<file path="config.mk">
export PLATFORM = ihp-sg13g2
export DESIGN_NAME = pe_join_pipe
export DESIGN_NICKNAME = d
export VERILOG_FILES = /design/src/rtl/pe_join_pipe.sv
export SDC_FILE = /design/constraint.sdc
export NUM_CORES = 1
export LEC_CHECK = 0
export BUFFER_PORTS_ARGS = -buffer_cell sg13g2_buf_4
export CORE_MARGIN = 17
export CORE_UTILIZATION = 55
export CTS_BUF_LIST = sg13g2_buf_4
export CTS_CLUSTER_SIZE = 8
export DETAILED_ROUTE_END_ITERATION = 16
export GPL_ROUTABILITY_DRIVEN = 0
export GPL_TIMING_DRIVEN = 0
export PLACE_DENSITY = 0.79
export SYNTH_ARGS = -nofsm -noshare
export SYNTH_HDL_FRONTEND = slang
export SYNTH_SLANG_ARGS = --single-unit
export TNS_END_PERCENT = 50
</file>
<file path="constraint.sdc">
create_clock -name clk -period 2.8 [get_ports clk]
set_clock_uncertainty 0.2 [all_clocks]
set_input_delay 0.56 -clock clk [delete_from_list [all_inputs] [get_ports clk]]
set_output_delay 0.56 -clock clk [all_outputs]
set_load 0.005 [all_outputs]
</file>
<file path="src/rtl/pe_join_pipe.sv">
// pe_join_pipe: joins NUM_IN valid/ready input channels, adds one token from
// each, and carries the sum through a LATENCY-stage elastic pipeline whose
// bubbles collapse and whose back-pressure reaches the producers.
//
// Build option: define PE_JOIN_SATURATE_EN to clamp an overflowing sum to
// all-ones; without it the sum wraps modulo 2^WIDTH. Timing is identical.
module pe_join_pipe #(
  parameter int WIDTH   = 16,
  parameter int NUM_IN  = 2,
  parameter int LATENCY = 4
) (
  input  logic                         clk,
  input  logic                         rst,
  input  logic [NUM_IN*WIDTH-1:0]      data_in,
  input  logic [NUM_IN-1:0]            valid_in,
  output logic [NUM_IN-1:0]            ready_in,
  output logic [WIDTH-1:0]             data_out,
  output logic                         valid_out,
  input  logic                         ready_out,
  output logic [$clog2(LATENCY+1)-1:0] occupancy
);

  localparam int SUM_W = WIDTH + $clog2(NUM_IN);
  localparam int OCC_W = $clog2(LATENCY + 1);

  // Unsigned sum of every channel, wide enough that it can never overflow.
  function automatic logic [SUM_W-1:0] sum_channels(input logic [NUM_IN*WIDTH-1:0] d);
    logic [SUM_W-1:0] acc;
    acc = '0;
    for (int i = 0; i < NUM_IN; i++) begin
      acc = acc + SUM_W'(d[i*WIDTH +: WIDTH]);
    end
    return acc;
  endfunction

  // Narrow the wide sum back to WIDTH bits (clamp or wrap, by build).
  function automatic logic [WIDTH-1:0] reduce_sum(input logic [SUM_W-1:0] s);
`ifdef PE_JOIN_SATURATE_EN
    logic [SUM_W-1:0] lim;
    lim = '0;
    lim[WIDTH-1:0] = '1;
    if (s > lim) begin
      return '1;
    end else begin
      return s[WIDTH-1:0];
    end
`else
    return s[WIDTH-1:0];
`endif
  endfunction

  logic [LATENCY:1]            valid_r;
  logic [LATENCY:1][WIDTH-1:0] data_r;
  logic [LATENCY:1]            adv_s;
  logic                        fire_s;
  logic                        out_hs_s;
  logic [WIDTH-1:0]            stage1_data_s;
  logic [OCC_W-1:0]            occ_r;

  // Advance chain: a stage moves when the one below moves or when it is empty.
  // Accumulated from the output end so no signal feeds back on itself.
  always_comb begin
    logic open_v;
    adv_s  = '0;
    open_v = ready_out | ~valid_r[LATENCY];
    adv_s[LATENCY] = open_v;
    for (int k = LATENCY - 1; k >= 1; k--) begin
      open_v   = open_v | ~valid_r[k];
      adv_s[k] = open_v;
    end
  end

  // Join: fire only when every channel holds a token and stage 1 can take it;
  // nothing is consumed while reset is asserted.
  always_comb begin
    fire_s        = (&valid_in) & adv_s[1] & ~rst;
    out_hs_s      = valid_r[LATENCY] & ready_out;
    stage1_data_s = reduce_sum(sum_channels(data_in));
  end

  assign ready_in  = {NUM_IN{fire_s}};
  assign data_out  = data_r[LATENCY];
  assign valid_out = valid_r[LATENCY];
  assign occupancy = occ_r;

  // Pipeline stages: load on advance, hold otherwise; reset flushes all tokens.
  always_ff @(posedge clk) begin
    if (rst) begin
      valid_r <= '0;
      data_r  <= '0;
    end else begin
      if (adv_s[1]) begin
        valid_r[1] <= fire_s;
        if (fire_s) begin
          data_r[1] <= stage1_data_s;
        end
      end
      for (int k = 2; k <= LATENCY; k++) begin
        if (adv_s[k]) begin
          valid_r[k] <= valid_r[k-1];
          data_r[k]  <= data_r[k-1];
        end
      end
    end
  end

  // Occupancy tracks tokens entering versus tokens leaving each cycle.
  always_ff @(posedge clk) begin
    if (rst) begin
      occ_r <= '0;
    end else begin
      case ({fire_s, out_hs_s})
        2'b10:   occ_r <= occ_r + OCC_W'(1);
        2'b01:   occ_r <= occ_r - OCC_W'(1);
        default: occ_r <= occ_r;
      endcase
    end
  end

endmodule

</file>
==> PnR_summary.wiki, run 1 <==
{| class="wikitable"
! Metric !! Value
|-
| Min cycle time layout || between 2000 and 3000 ps
|-
| Compound-cell area share of the yosys netlist || 0.141
|-
| First-pass detailed-route iteration total || 4
|-
| Maximum buffer depth of the clock tree || 2
|-
| GRT Resource Usage Total || 0.0768
|-
| Post-route setup slack || between 200 and 250 ps
|-
| Number of setup violations in the final report || 0
|-
| Worst IR drop on VDD || ~2.8 mV
|-
| TritonCTS clock tree || done
|-
| Average instance area after synthesis || roughly 15 um^2
|-
| Static Leakage || approximately 240 nW
|-
| Dominant combinational cell family by area after synthesis || simple AND/OR/NAND/NOR gates
|-
| Final instance area || between 8000 and 9000 um^2
|-
| Number of vias in the routed layout || roughly 3,100
|-
| Hold Path Stages || 2
|-
| Fillers || approximately 560
|-
| Multiplexer share of the synthesized area || 0
|-
| Final-layout setup total negative slack || 0 ps
|-
| Capture instance of the worst register-to-register path || data_r[8]$_SDFFE_PP0P_
|-
| TritonCTS sink count || 71
|-
| Via count normalized by instance count || 5.17
|-
| Post-Place Setup Slack || 256 ps
|-
| Kind of start point of the critical path || primary input
|-
| Capturing element type of the critical path || output pin
|-
| Proportion of layout cells with a drive suffix above 1 || 0.137
|-
| RSZ-0062 raised after global routing || no
|-
| Worst slew pin tran || ~320 ps
|-
| Die extent in x || between 100 and 150 um
|-
| Largest cells by area after synthesis || sg13g2_dfrbpq_1, sg13g2_nand2_1, sg13g2_a21oi_1
|-
| Metal4 routed WL || ~110 um
|-
| Number of global-route vias before repair || approximately 3,300
|-
| Hold_buf cts || 0
|-
| Post-cts gate resize count || 0
|-
| Detail-routed net length per standard cell || 18.5 um
|-
| Worst Path Max Fanout || 8
|-
| Share of the yosys chip area belonging to registers || 0.520
|-
| Effective utilization at floorplan || 0.575
|-
| Drc violations || 0
|-
| TritonCTS Buffers || 17
|-
| Buffers on Ports || 57
|-
| Total of flip-flops plus latches after synthesis || 71
|-
| Number of max-capacitance violations reported || 0
|-
| Layout net count || 636
|-
| Total wirelength of the detailed-routed design || about 11 mm
|-
| Area growth from synthesis to layout || 26.6%
|-
| Smallest hold slack || around 88 ps
|-
| Number of standard cells in the final layout excluding fillers || a little over 600
|-
| Violations in the final reports || max-fanout violations
|-
| Row Count || 28
|-
| Number of antenna violations at the first check in global routing || 0
|-
| Hold Violations, Final || 0
|-
| Register-to-register setup slack || 620 ps
|-
| Chip height || around 140 um
|-
| Reg2Reg Launch Point || valid_r[4]$_SDFFE_PP0P_
|-
| Share of the clock period used by the worst path || 0.912
|-
| DRT iter0 DRCs || around 130
|-
| Area of the core || roughly 12,000 um^2
|-
| Reg2reg path depth || 13
|-
| Metal3 wire length || between 4 and 5 mm
|-
| Root Driver || sg13g2_buf_4
|-
| Antenna-violating nets left || 0
|-
| Yosys top cell area share || 0.520
|-
| Routed Metal2 length || 6.46 mm
|-
| Global-route congestion overflow total || 0
|-
| Worst Hold Launch || data_out[3]$_SDFFE_PP0P_
|-
| Critical path data arrival time || between 1500 and 2000 ps
|-
| # diodes || 0
|-
| Share of the synthesized netlist area taken by xor and xnor gates || 0.0673
|-
| Area of the mapped netlist || about 6700 um^2
|-
| Total number of tap cells || 0
|-
| Number of I/O pins || between 50 and 60
|-
| Upper clock frequency limit || slightly below 400 MHz
|-
| Synth warnings || 1
|-
| CTS H-tree lvls || 4
|-
| Min-Delay Endpoint || data_out[3]$_SDFFE_PP0P_
|-
| Placed Cells incl. Taps || 580
|-
| Path class of the lowest-slack min-delay path || flop to flop
|-
| Largest net degree at the start of global routing || 17
|-
| Sum of net half-perimeters after detailed placement || between 9 and 10 mm
|-
| Power after layout || between 2 and 2.5 mW
|-
| DP Area || 8170 um^2
|-
| Setup Crit Path Kind || primary input to output pin
|-
| Power density normalized to cell area || between 200 and 250 nW/um^2
|-
| Fraction of the mapped netlist area in simple logic gates || 0.221
|-
| Clock latency on the worst-skew pair || between 200 and 300 ps
|-
| Number of max-fanout violations in the final report || 1
|-
| Wire length of the first global-routing pass || roughly 19 mm
|-
| Data required time at the worst endpoint || between 2000 and 2500 ps
|-
| Dominant cell type by area after synthesis || sg13g2_dfrbpq_1
|-
| Pins over their slew limit || 0
|-
| Share of the core filled with cells in the final layout || 0.727
|-
| Outcome || finished with violations
|-
| CTS clk-pin slew, worst paths || 40 ps
|-
| Die Outline Area || roughly 21,000 um^2
|-
| Count of different cell masters after synthesis || 28
|-
| Count of mapped cells out of synthesis || around 430
|-
| Buffers inserted during post-CTS setup optimization || 0
|-
| Relative slew margins || 0.871
|}
## layer usage
layer   vias up  global-route usage  part of all wire
Metal1     1757                   -                 -
Metal4        0                   0             0.010
Metal5        -                   0                 0
Metal3       28               0.112              0.41
Metal2     1350               0.208              0.58
## sequential cells by signal, indices dropped and copies added, names as in the netlist
register / cells
data_r: 48
occupancy: 3
valid_r: 4
data_out: 16
## worst max path at each step
stage,to,cells after the start,slack [ps],startpoint
floorplan,ready_in[0],9,560,ready_out
global route,ready_in[0],11,40,valid_r[4]$_SDFFE_PP0P_
global placement,ready_in[0],11,140,ready_out
detailed placement,ready_in[1],12,260,ready_out
finish,ready_in[0],12,250,ready_out
CTS,ready_in[0],12,230,ready_out
## synth_stat cells
cell and n:
sg13g2_and2_1 2, sg13g2_or2_1 4, sg13g2_xor2_1 6, sg13g2_nand3b_1 2, sg13g2_nor2_1 20, sg13g2_nand2b_1 4, sg13g2_tiehi 1, sg13g2_a21o_1 4
sg13g2_nor2_2 2, sg13g2_a22oi_1 3, sg13g2_or3_1 2, sg13g2_a221oi_1 3, sg13g2_dfrbpq_1 71, sg13g2_nand3_1 17, sg13g2_and3_1 1, sg13g2_nand4_1 6
sg13g2_inv_1 9, sg13g2_nor3_1 6, sg13g2_buf_1 33, sg13g2_nor4_1 1, sg13g2_nand2_1 115, sg13g2_buf_2 4, sg13g2_a21oi_2 2, sg13g2_a21oi_1 63
sg13g2_xnor2_1 25, sg13g2_o21ai_1 24, sg13g2_nor4_2 1, sg13g2_nor2b_1 2
## report_power, final
part	internal, mW	switching (mW)	total (mW)
clock	0.230	0.226	0.456
combinational	0.0815	0.0945	0.176
sequential	1.42	0.0123	1.43
## critical path, cell delays in order
cell and delay [ps]:
sg13g2_buf_4 60, sg13g2_nor2b_1 50, sg13g2_buf_2 130, sg13g2_nand2_1 110, sg13g2_buf_1 160, sg13g2_nor2_2 170
sg13g2_nand2_1 120, sg13g2_nand2b_1 70, sg13g2_inv_1 100, sg13g2_buf_1 110, sg13g2_buf_1 70, sg13g2_buf_4 70
## logic make-up after synthesis
group | Yosys count
buf+inv | 46
simple gates | 185
xor+xnor | 31
compound gates | 99
other cells | 1
flops | 71
## placed cells by master, fill, tap and decap left out, types with 6 or more instances in the layout
cell               n
sg13g2_a21oi_1    63
sg13g2_buf_1      53
sg13g2_buf_4      74
sg13g2_dfrbpq_1   71
sg13g2_inv_1      18
sg13g2_nand2_1   115
sg13g2_nand3_1    17
sg13g2_nand4_1     6
sg13g2_nor2_1     20
sg13g2_nor3_1      6
sg13g2_o21ai_1    24
sg13g2_tiehi      71
sg13g2_xnor2_1    25
sg13g2_xor2_1      6
## final cells by class
class,instances,area (um^2),share of cell area
clock inverter,9,49.0,0.00579
clock buffer,17,247,0.0292
sequential,71,3480,0.411
timing repair buffer,77,973,0.115
tie,71,515,0.0609
multi-input combinational,315,2880,0.340
inverter,9,49.0,0.00579
buffer,37,276,0.0326
(Power assumes the default switching activity.)
==> run 2, diff against run 1 <==
Clock period 2.8 ns to 2.4 ns, I/O delays scaled along.
==> PnR_summary.wiki, run 2 (same netlist as run 1, synthesis figures left out) <==
{| class="wikitable"
! Metric !! Value
|-
| Global-route congestion overflow total || 0 (unchanged)
|-
| Area growth from synthesis to layout || 26.8%
|-
| Static Leakage || 241 nW (-0.34%)
|-
| Hold Violations, Final || 0 (unchanged)
|-
| End point of the critical path || ready_in[0]
|-
| Number of global-route vias before repair || 3,304 (+0.24%)
|-
| Highest cell delay on the worst timing path || 190 ps (+20 ps)
|-
| TritonCTS clock tree || done
|-
| Total wirelength of the detailed-routed design || 11.2 mm (about the same)
|-
| Antenna-violating nets left || 0 (unchanged)
|-
| Path class of the lowest-slack min-delay path || flop to flop
|-
| Kind of start point of the critical path || primary input
|-
| Post-Place Setup Slack || -10.3 ps (-267 ps)
|-
| Number of standard cells in the final layout excluding fillers || 607 (+0.17%)
|-
| Proportion of layout cells with a drive suffix above 1 || 0.143 (+0.00636)
|-
| Hold_buf cts || 0 (unchanged)
|-
| Routed Metal2 length || 6.44 mm (-0.39%)
|-
| Number of flip-flops in the largest register || 48 (unchanged)
|-
| Upper clock frequency limit || about 440 MHz
|-
| Share of the clock period used by the worst path || 0.940
|-
| Total number of tap cells || 0 (unchanged)
|-
| Commonest cells after routing, fill and taps aside || sg13g2_nand2_1, sg13g2_buf_4, sg13g2_tiehi
|-
| Fillers || 555 (unchanged)
|-
| Critical path data arrival time || 1580 ps (-210 ps)
|-
| Setup Crit Path Kind || primary input to output pin
|-
| Number of vias in the routed layout || 3,141 (+0.19%)
|-
| Data required time at the worst endpoint || 1720 ps (-320 ps)
|-
| Largest delay share family, worst path || buffers and inverters
|-
| GRT Resource Usage Total || 0.0769 (+0.0000946)
|-
| TritonCTS sink count || 71 (unchanged)
|-
| Layout net count || 637 (+0.16%)
|-
| Metal4 routed WL || 108 um (-3.6%)
|-
| DP Area || 8170 um^2 (unchanged)
|-
| Register ranked first by flip-flop count || data_r
|-
| Relative slew margins || 0.871 (about the same)
|-
| First-pass detailed-route iteration total || 4 (unchanged)
|-
| Worst slew pin tran || 323 ps (-0.108 ps)
|-
| Capture instance of the worst register-to-register path || data_r[8]$_SDFFE_PP0P_
|-
| Wire length of the first global-routing pass || 18.9 mm (+0.15%)
|-
| Drc violations || 0 (unchanged)
|-
| Reg2reg path depth || 13 (unchanged)
|-
| Crit. path cell count || 10 (-2)
|-
| Maximum buffer depth of the clock tree || 2 (unchanged)
|-
| Largest net degree at the start of global routing || 17 (unchanged)
|-
| Chip height || 144 um (unchanged)
|-
| Min cycle time layout || around 2300 ps
|-
| Detail-routed net length per standard cell || 18.4 um (-0.21%)
|-
| Pins over their slew limit || 0 (unchanged)
|-
| Reg area || 3480 um^2 (about the same)
|-
| Reg2Reg Launch Point || valid_r[4]$_SDFFE_PP0P_
|-
| CTS clk-pin slew, worst paths || 40 ps (about the same)
|-
| CTS H-tree lvls || 4 (unchanged)
|-
| Number of setup violations in the final report || 0 (unchanged)
|-
| Fraction of Metal2 tracks used by global routing || 0.208 (unchanged)
|-
| Worst Path Max Fanout || 8 (unchanged)
|-
| Power density normalized to cell area || 284 nW/um^2 (+16%)
|-
| Metal3 wire length || 4.65 mm (+0.52%)
|-
| Combined area of the multi-input logic cells || 2880 um^2 (+0.13%)
|-
| Number of antenna violations at the first check in global routing || 0 (unchanged)
|-
| Row Count || 28 (unchanged)
|-
| Root Driver || sg13g2_buf_4
|-
| Die Outline Area || 20,800 um^2 (unchanged)
|-
| Most common cell after layout, fill and taps aside || sg13g2_nand2_1
|-
| Buffers on Ports || 57 (unchanged)
|-
| Metal4 GRT Util || 0 (unchanged)
|-
| Critical Path Source || rst
|-
| Metal3 Usage GRT || 0.112 (+0.000331)
|-
| Via count normalized by instance count || 5.17 (about the same)
|-
| Critical-path top delay cell || sg13g2_buf_1
|-
| # diodes || 0 (unchanged)
|-
| Number of max-fanout violations in the final report || 1 (unchanged)
|-
| Outcome || finished with violations
|-
| Die extent in x || 144 um (unchanged)
|-
| Area of the core || 11,600 um^2 (unchanged)
|-
| Number of max-capacitance violations reported || 0 (unchanged)
|-
| Buffers plus inverters on the worst setup path || 8 (+1)
|-
| Violations in the final reports || max-fanout violations
|-
| RSZ-0062 raised after global routing || no
|-
| Capturing element type of the critical path || output pin
|-
| Sum of net half-perimeters after detailed placement || 9.09 mm (unchanged)
|-
| DRT iter0 DRCs || 126 (-6.0%)
|-
| Clock latency on the worst-skew pair || 280 ps (about the same)
|-
| Placed Cells incl. Taps || 580 (unchanged)
|-
| Most common cell type on the critical path || sg13g2_buf_1
|-
| Cells traversed along the worst timing path || buf_1, buf_1, inv_1, buf_1, nand2b_1, nand2b_1, inv_2, buf_1, buf_1, buf_4
|-
| Post-route setup slack || 143 ps (-104 ps)
|-
| Number of I/O pins || 59 (unchanged)
|-
| Worst IR drop on VDD || 3.22 mV (+17%)
|-
| Register-to-register setup slack || 440 ps (-180 ps)
|-
| TritonCTS Buffers || 17 (unchanged)
|-
| Effective utilization at floorplan || 0.575 (unchanged)
|-
| Global routing's busiest layer || Metal2
|-
| Final instance area || 8480 um^2 (+0.19%)
|}
-- run 2: cell types whose count changed in the layout (fill, tap and decap cells not counted) --
| cell | delta |
|---|---|
| sg13g2_buf_2 | +1 |
| sg13g2_dfrbpq_2 | +1 |
| sg13g2_inv_2 | +1 |
| sg13g2_inv_1 | -1 |
| sg13g2_dfrbpq_1 | -1 |
| sg13g2_nand2_2 | +1 |
| sg13g2_nand2_1 | -1 |
-- run 2: how the worst min path moves through the flow --
stage                             start                  endpoint  cells after the start
2_1_floorplan   data_r[14]$_SDFFE_PP0P_   data_r[14]$_SDFFE_PP0P_                      2
3_3_place_gp    data_r[12]$_SDFFE_PP0P_   data_r[12]$_SDFFE_PP0P_                      2
3_5_place_dp     data_r[4]$_SDFFE_PP0P_    data_r[4]$_SDFFE_PP0P_                      2
4_1_cts        data_out[3]$_SDFFE_PP0P_  data_out[3]$_SDFFE_PP0P_                      2
5_1_grt         data_r[40]$_SDFFE_PP0P_  data_out[8]$_SDFFE_PP0P_                      2
6_report       data_out[3]$_SDFFE_PP0P_  data_out[3]$_SDFFE_PP0P_                      2
-- run 2: timing repair --
action / 4_1_cts / 5_1_grt
gates resized for setup: 0 / 4
setup buffers: 1 / 0
pin swaps: 1 / 0
setup endpoints to repair: 2 / 2
-- run 2: worst reg2reg max path, stage by stage, from the launching register on --
cell,delay (ps)
sg13g2_dfrbpq_2,210
sg13g2_nor2b_1,100
sg13g2_buf_2,130
sg13g2_nand2_2,80
sg13g2_buf_2,120
sg13g2_nor2_2,80
sg13g2_nand2_1,80
sg13g2_nand2b_1,70
sg13g2_buf_2,90
sg13g2_buf_1,160
sg13g2_buf_2,130
sg13g2_buf_1,160
sg13g2_nand3_1,140
sg13g2_o21ai_1,60
-- run 2: cell type report --
type                       instances  share of cell area
tie                               71              0.0608
timing repair buffer              78               0.116
sequential                        71               0.410
clock buffer                      17              0.0291
inverter                           9             0.00599
multi-input combinational        315               0.340
clock inverter                     9             0.00578
buffer                            37              0.0325
-- run 2: stage by stage --
| step | total power, mW | util | TNS (ps) | hold slack (ps) |
|---|---|---|---|---|
| after floorplan | 1.80 | - | 0 | 66.5 |
| after global placement | 1.88 | 0.689 | -204 | 77.2 |
| after detailed placement | 1.89 | 0.702 | -10.3 | 80.2 |
| after CTS | 2.42 | 0.728 | 0 | 91.8 |
| after global routing | 2.49 | 0.729 | 0 | 104 |
| final | 2.41 | 0.729 | 0 | 88.7 |
-- run 2: where the power goes --
part | internal, mW | total [mW] | switching (mW)
logic | 0.0952 | 0.206 | 0.110
clock network | 0.268 | 0.532 | 0.263
registers | 1.65 | 1.67 | 0.0144
-- run 2: metal layers --
layer	up-vias	part of all wire
Metal4	0	0.0097
Metal2	1352	0.58
Metal5	-	0
Metal1	1760	-
Metal3	29	0.42
==> run 3, diff against run 2 <==
Settings changed: GPL_TIMING_DRIVEN 0 to 1.
==> PnR_summary.wiki, run 3 (same netlist as run 1, synthesis figures left out) <==
{| class="wikitable"
! Metric !! Value
|-
| Via count normalized by instance count || 5.27 (+1.8%)
|-
| Area of the core || 11,600 um^2 (unchanged)
|-
| Number of standard cells in the final layout excluding fillers || 577 (-4.9%)
|-
| Die extent in x || 144 um (unchanged)
|-
| Commonest cells after routing, fill and taps aside || sg13g2_nand2_1, sg13g2_buf_4, sg13g2_dfrbpq_1, sg13g2_tiehi, sg13g2_a21oi_1
|-
| Reg2reg path depth || 10 (-3)
|-
| Number of antenna violations at the first check in global routing || 0 (unchanged)
|-
| Layout net count || 607 (-4.7%)
|-
| Number of flip-flops in the largest register || 48 (unchanged)
|-
| Relative contribution of combinational cells to total power || 0.083 (-0.002)
|-
| TritonCTS Buffers || 17 (unchanged)
|-
| Critical-path top delay cell || sg13g2_dfrbpq_1
|-
| RSZ-0062 raised after global routing || no
|-
| Capturing element type of the critical path || output pin
|-
| Worst Path Max Fanout || 6 (-2)
|-
| Cells traversed along the worst timing path || nor2b_1, nand2_1, nor2_2, nand2_1, nand2b_1, inv_1, buf_4
|-
| Buffers inserted during post-CTS setup optimization || 0 (-1)
|-
| Area growth from synthesis to layout || 23.4%
|-
| Total number of tap cells || 0 (unchanged)
|-
| Smallest hold slack || 89.5 ps (+0.822 ps)
|-
| Register-to-register setup slack || 540 ps (+100 ps)
|-
| Post-cts gate resize count || 0 (unchanged)
|-
| Largest net degree at the start of global routing || 17 (unchanged)
|-
| Placed Cells incl. Taps || 551 (-5.0%)
|-
| Number of vias in the routed layout || 3,039 (-3.2%)
|-
| Register ranked first by flip-flop count || data_r
|-
| Outcome || finished with violations
|-
| Number of max-fanout violations in the final report || 1 (unchanged)
|-
| Proportion of layout cells with a drive suffix above 1 || 0.139 (-0.00468)
|-
| Min cycle time layout || 2150 ps (-106 ps)
|-
| Sum of net half-perimeters after detailed placement || 8.53 mm (-6.1%)
|-
| Wire length of the first global-routing pass || 17.7 mm (-6.4%)
|-
| Total wirelength of the detailed-routed design || 10.5 mm (-6.2%)
|-
| Clock latency on the worst-skew pair || 280 ps (about the same)
|-
| Violations in the final reports || max-fanout violations
|-
| Final-layout setup total negative slack || 0 ps (unchanged)
|-
| Power density normalized to cell area || 291 nW/um^2 (+2.7%)
|-
| Antenna-violating nets left || 0 (unchanged)
|-
| First-pass detailed-route iteration total || 4 (unchanged)
|-
| Setup Crit Path Kind || flop to output pin
|-
| Effective utilization at floorplan || 0.575 (unchanged)
|-
| Most common cell type on the critical path || sg13g2_nand2_1
|-
| Path class of the lowest-slack min-delay path || flop to flop
|-
| Worst slew pin tran || 289 ps (-33.9 ps)
|-
| Reg2Reg Launch Point || valid_r[4]$_SDFFE_PP0P_
|-
| Detail-routed net length per standard cell || 18.2 um (-1.4%)
|-
| Buffers on Ports || 58 (+1.8%)
|-
| Drc violations || 0 (unchanged)
|-
| Top routing layer in use || Metal4
|-
| Critical Path Source || valid_r[4]$_SDFFE_PP0P_
|-
| Root Driver || sg13g2_buf_4
|-
| Number of I/O pins || 59 (unchanged)
|-
| Upper clock frequency limit || 465 MHz (+4.9%)
|-
| Pins over their slew limit || 0 (unchanged)
|-
| Share of total power in the clock network || 0.223 (+0.002)
|-
| Most common cell after layout, fill and taps aside || sg13g2_nand2_1
|-
| Metal4 routed WL || 184 um (+70%)
|-
| Data required time at the worst endpoint || 1720 ps (about the same)
|-
| CTS H-tree lvls || 4 (unchanged)
|-
| Static Leakage || 250 nW (+3.6%)
|-
| TritonCTS clock tree || done
|-
| Highest cell delay on the worst timing path || 230 ps (+40 ps)
|-
| Hold_buf cts || 0 (unchanged)
|-
| Number of global-route vias before repair || 3,162 (-4.3%)
|-
| Hold Violations, Final || 0 (unchanged)
|-
| # diodes || 0 (unchanged)
|-
| Chip height || 144 um (unchanged)
|-
| CTS clk-pin slew, worst paths || 40 ps (about the same)
|-
| Power after layout || 2.40 mW (about the same)
|-
| Number of max-capacitance violations reported || 0 (unchanged)
|-
| Net switching fraction of the power || 0.162 (+0.000551)
|-
| DRT iter0 DRCs || 140 (+11%)
|-
| End point of the critical path || ready_in[0]
|-
| Worst IR drop on VDD || 3.51 mV (+9.0%)
|-
| Fillers || 577 (+4.0%)
|-
| Routed Metal2 length || 5.91 mm (-8.2%)
|-
| GRT Resource Usage Total || 0.0724 (-0.00445)
|-
| Relative slew margins || 0.885 (+0.0135)
|-
| Capture instance of the worst register-to-register path || occupancy[0]$_SDFFE_PP0P_
|-
| Global-route congestion overflow total || 0 (unchanged)
|-
| TritonCTS sink count || 71 (unchanged)
|-
| Number of setup violations in the final report || 0 (unchanged)
|-
| Maximum buffer depth of the clock tree || 2 (unchanged)
|-
| Row Count || 28 (unchanged)
|-
| Die Outline Area || 20,800 um^2 (unchanged)
|-
| Critical path data arrival time || 1470 ps (-110 ps)
|-
| Kind of start point of the critical path || flop
|-
| Sequential share of power || 0.694 (about the same)
|-
| P_sw || 389 uW (+0.25%)
|-
| Pint || 2.01 mW (-0.16%)
|-
| Metal3 wire length || 4.40 mm (-5.3%)
|-
| Share of the clock period used by the worst path || 0.896 (-0.0440)
|}
[run 3: power groups by stage]
| stage | logic [mW] | registers, mW | clock network (mW) |
|---|---|---|---|
| floorplan | 0.122 | 1.68 | 0 |
| global placement | 0.190 | 1.69 | 0 |
| detailed placement | 0.197 | 1.69 | 0 |
| CTS | 0.198 | 1.67 | 0.547 |
| global route | 0.223 | 1.67 | 0.595 |
| finish | 0.200 | 1.67 | 0.536 |
[run 3: worst min path at each step]
stage                                  startpoint                 endpoint  slack, ps  depth (start not counted)
after floorplan           data_r[14]$_SDFFE_PP0P_  data_r[14]$_SDFFE_PP0P_         70                          2
after global placement    valid_r[1]$_SDFFE_PP0P_  valid_r[2]$_SDFFE_PP0P_         70                          2
after detailed placement   data_r[9]$_SDFFE_PP0P_   data_r[9]$_SDFFE_PP0P_         80                          2
after CTS                  data_r[9]$_SDFFE_PP0P_   data_r[9]$_SDFFE_PP0P_         90                          2
after global routing       data_r[9]$_SDFFE_PP0P_   data_r[9]$_SDFFE_PP0P_        110                          2
final                      data_r[9]$_SDFFE_PP0P_   data_r[9]$_SDFFE_PP0P_         90                          2
[run 3: metal layers]
| metal | up-vias | track usage |
|---|---|---|
| Metal2 | 1301 | 0.187 |
| Metal5 | - | 0 |
| Metal1 | 1699 | - |
| Metal4 | 0 | 0.000657 |
| Metal3 | 39 | 0.112 |
[run 3: worst max-delay path: cells and delay by family, from the launching register on]
kind                   cells  cell delay (ps)
AND/OR/NAND/NOR            5              730
buffers and inverters      2              220
flip-flops                 1              230
[run 3: cell type report]
type / instances / area (um^2) / share of cell area
clock buffers: 17 / 247 / 0.0299
clock inverters: 9 / 49.0 / 0.00594
inverters: 9 / 49.0 / 0.00594
multi-input cells: 315 / 2880 / 0.349
flip-flops and latches: 71 / 3480 / 0.422
tie cells: 71 / 515 / 0.0624
repair buffers: 85 / 1040 / 0.126
[run 3: stage by stage]
| step | util | worst slack, ps | cell area [um^2] |
|---|---|---|---|
| floorplan | - | 320 | 7190 |
| global placement | 0.684 | 143 | 7960 |
| detailed placement | 0.684 | 106 | 7960 |
| CTS | 0.709 | 214 | 8250 |
| global route | 0.709 | 47.7 | 8250 |
| finish | 0.709 | 249 | 8250 |
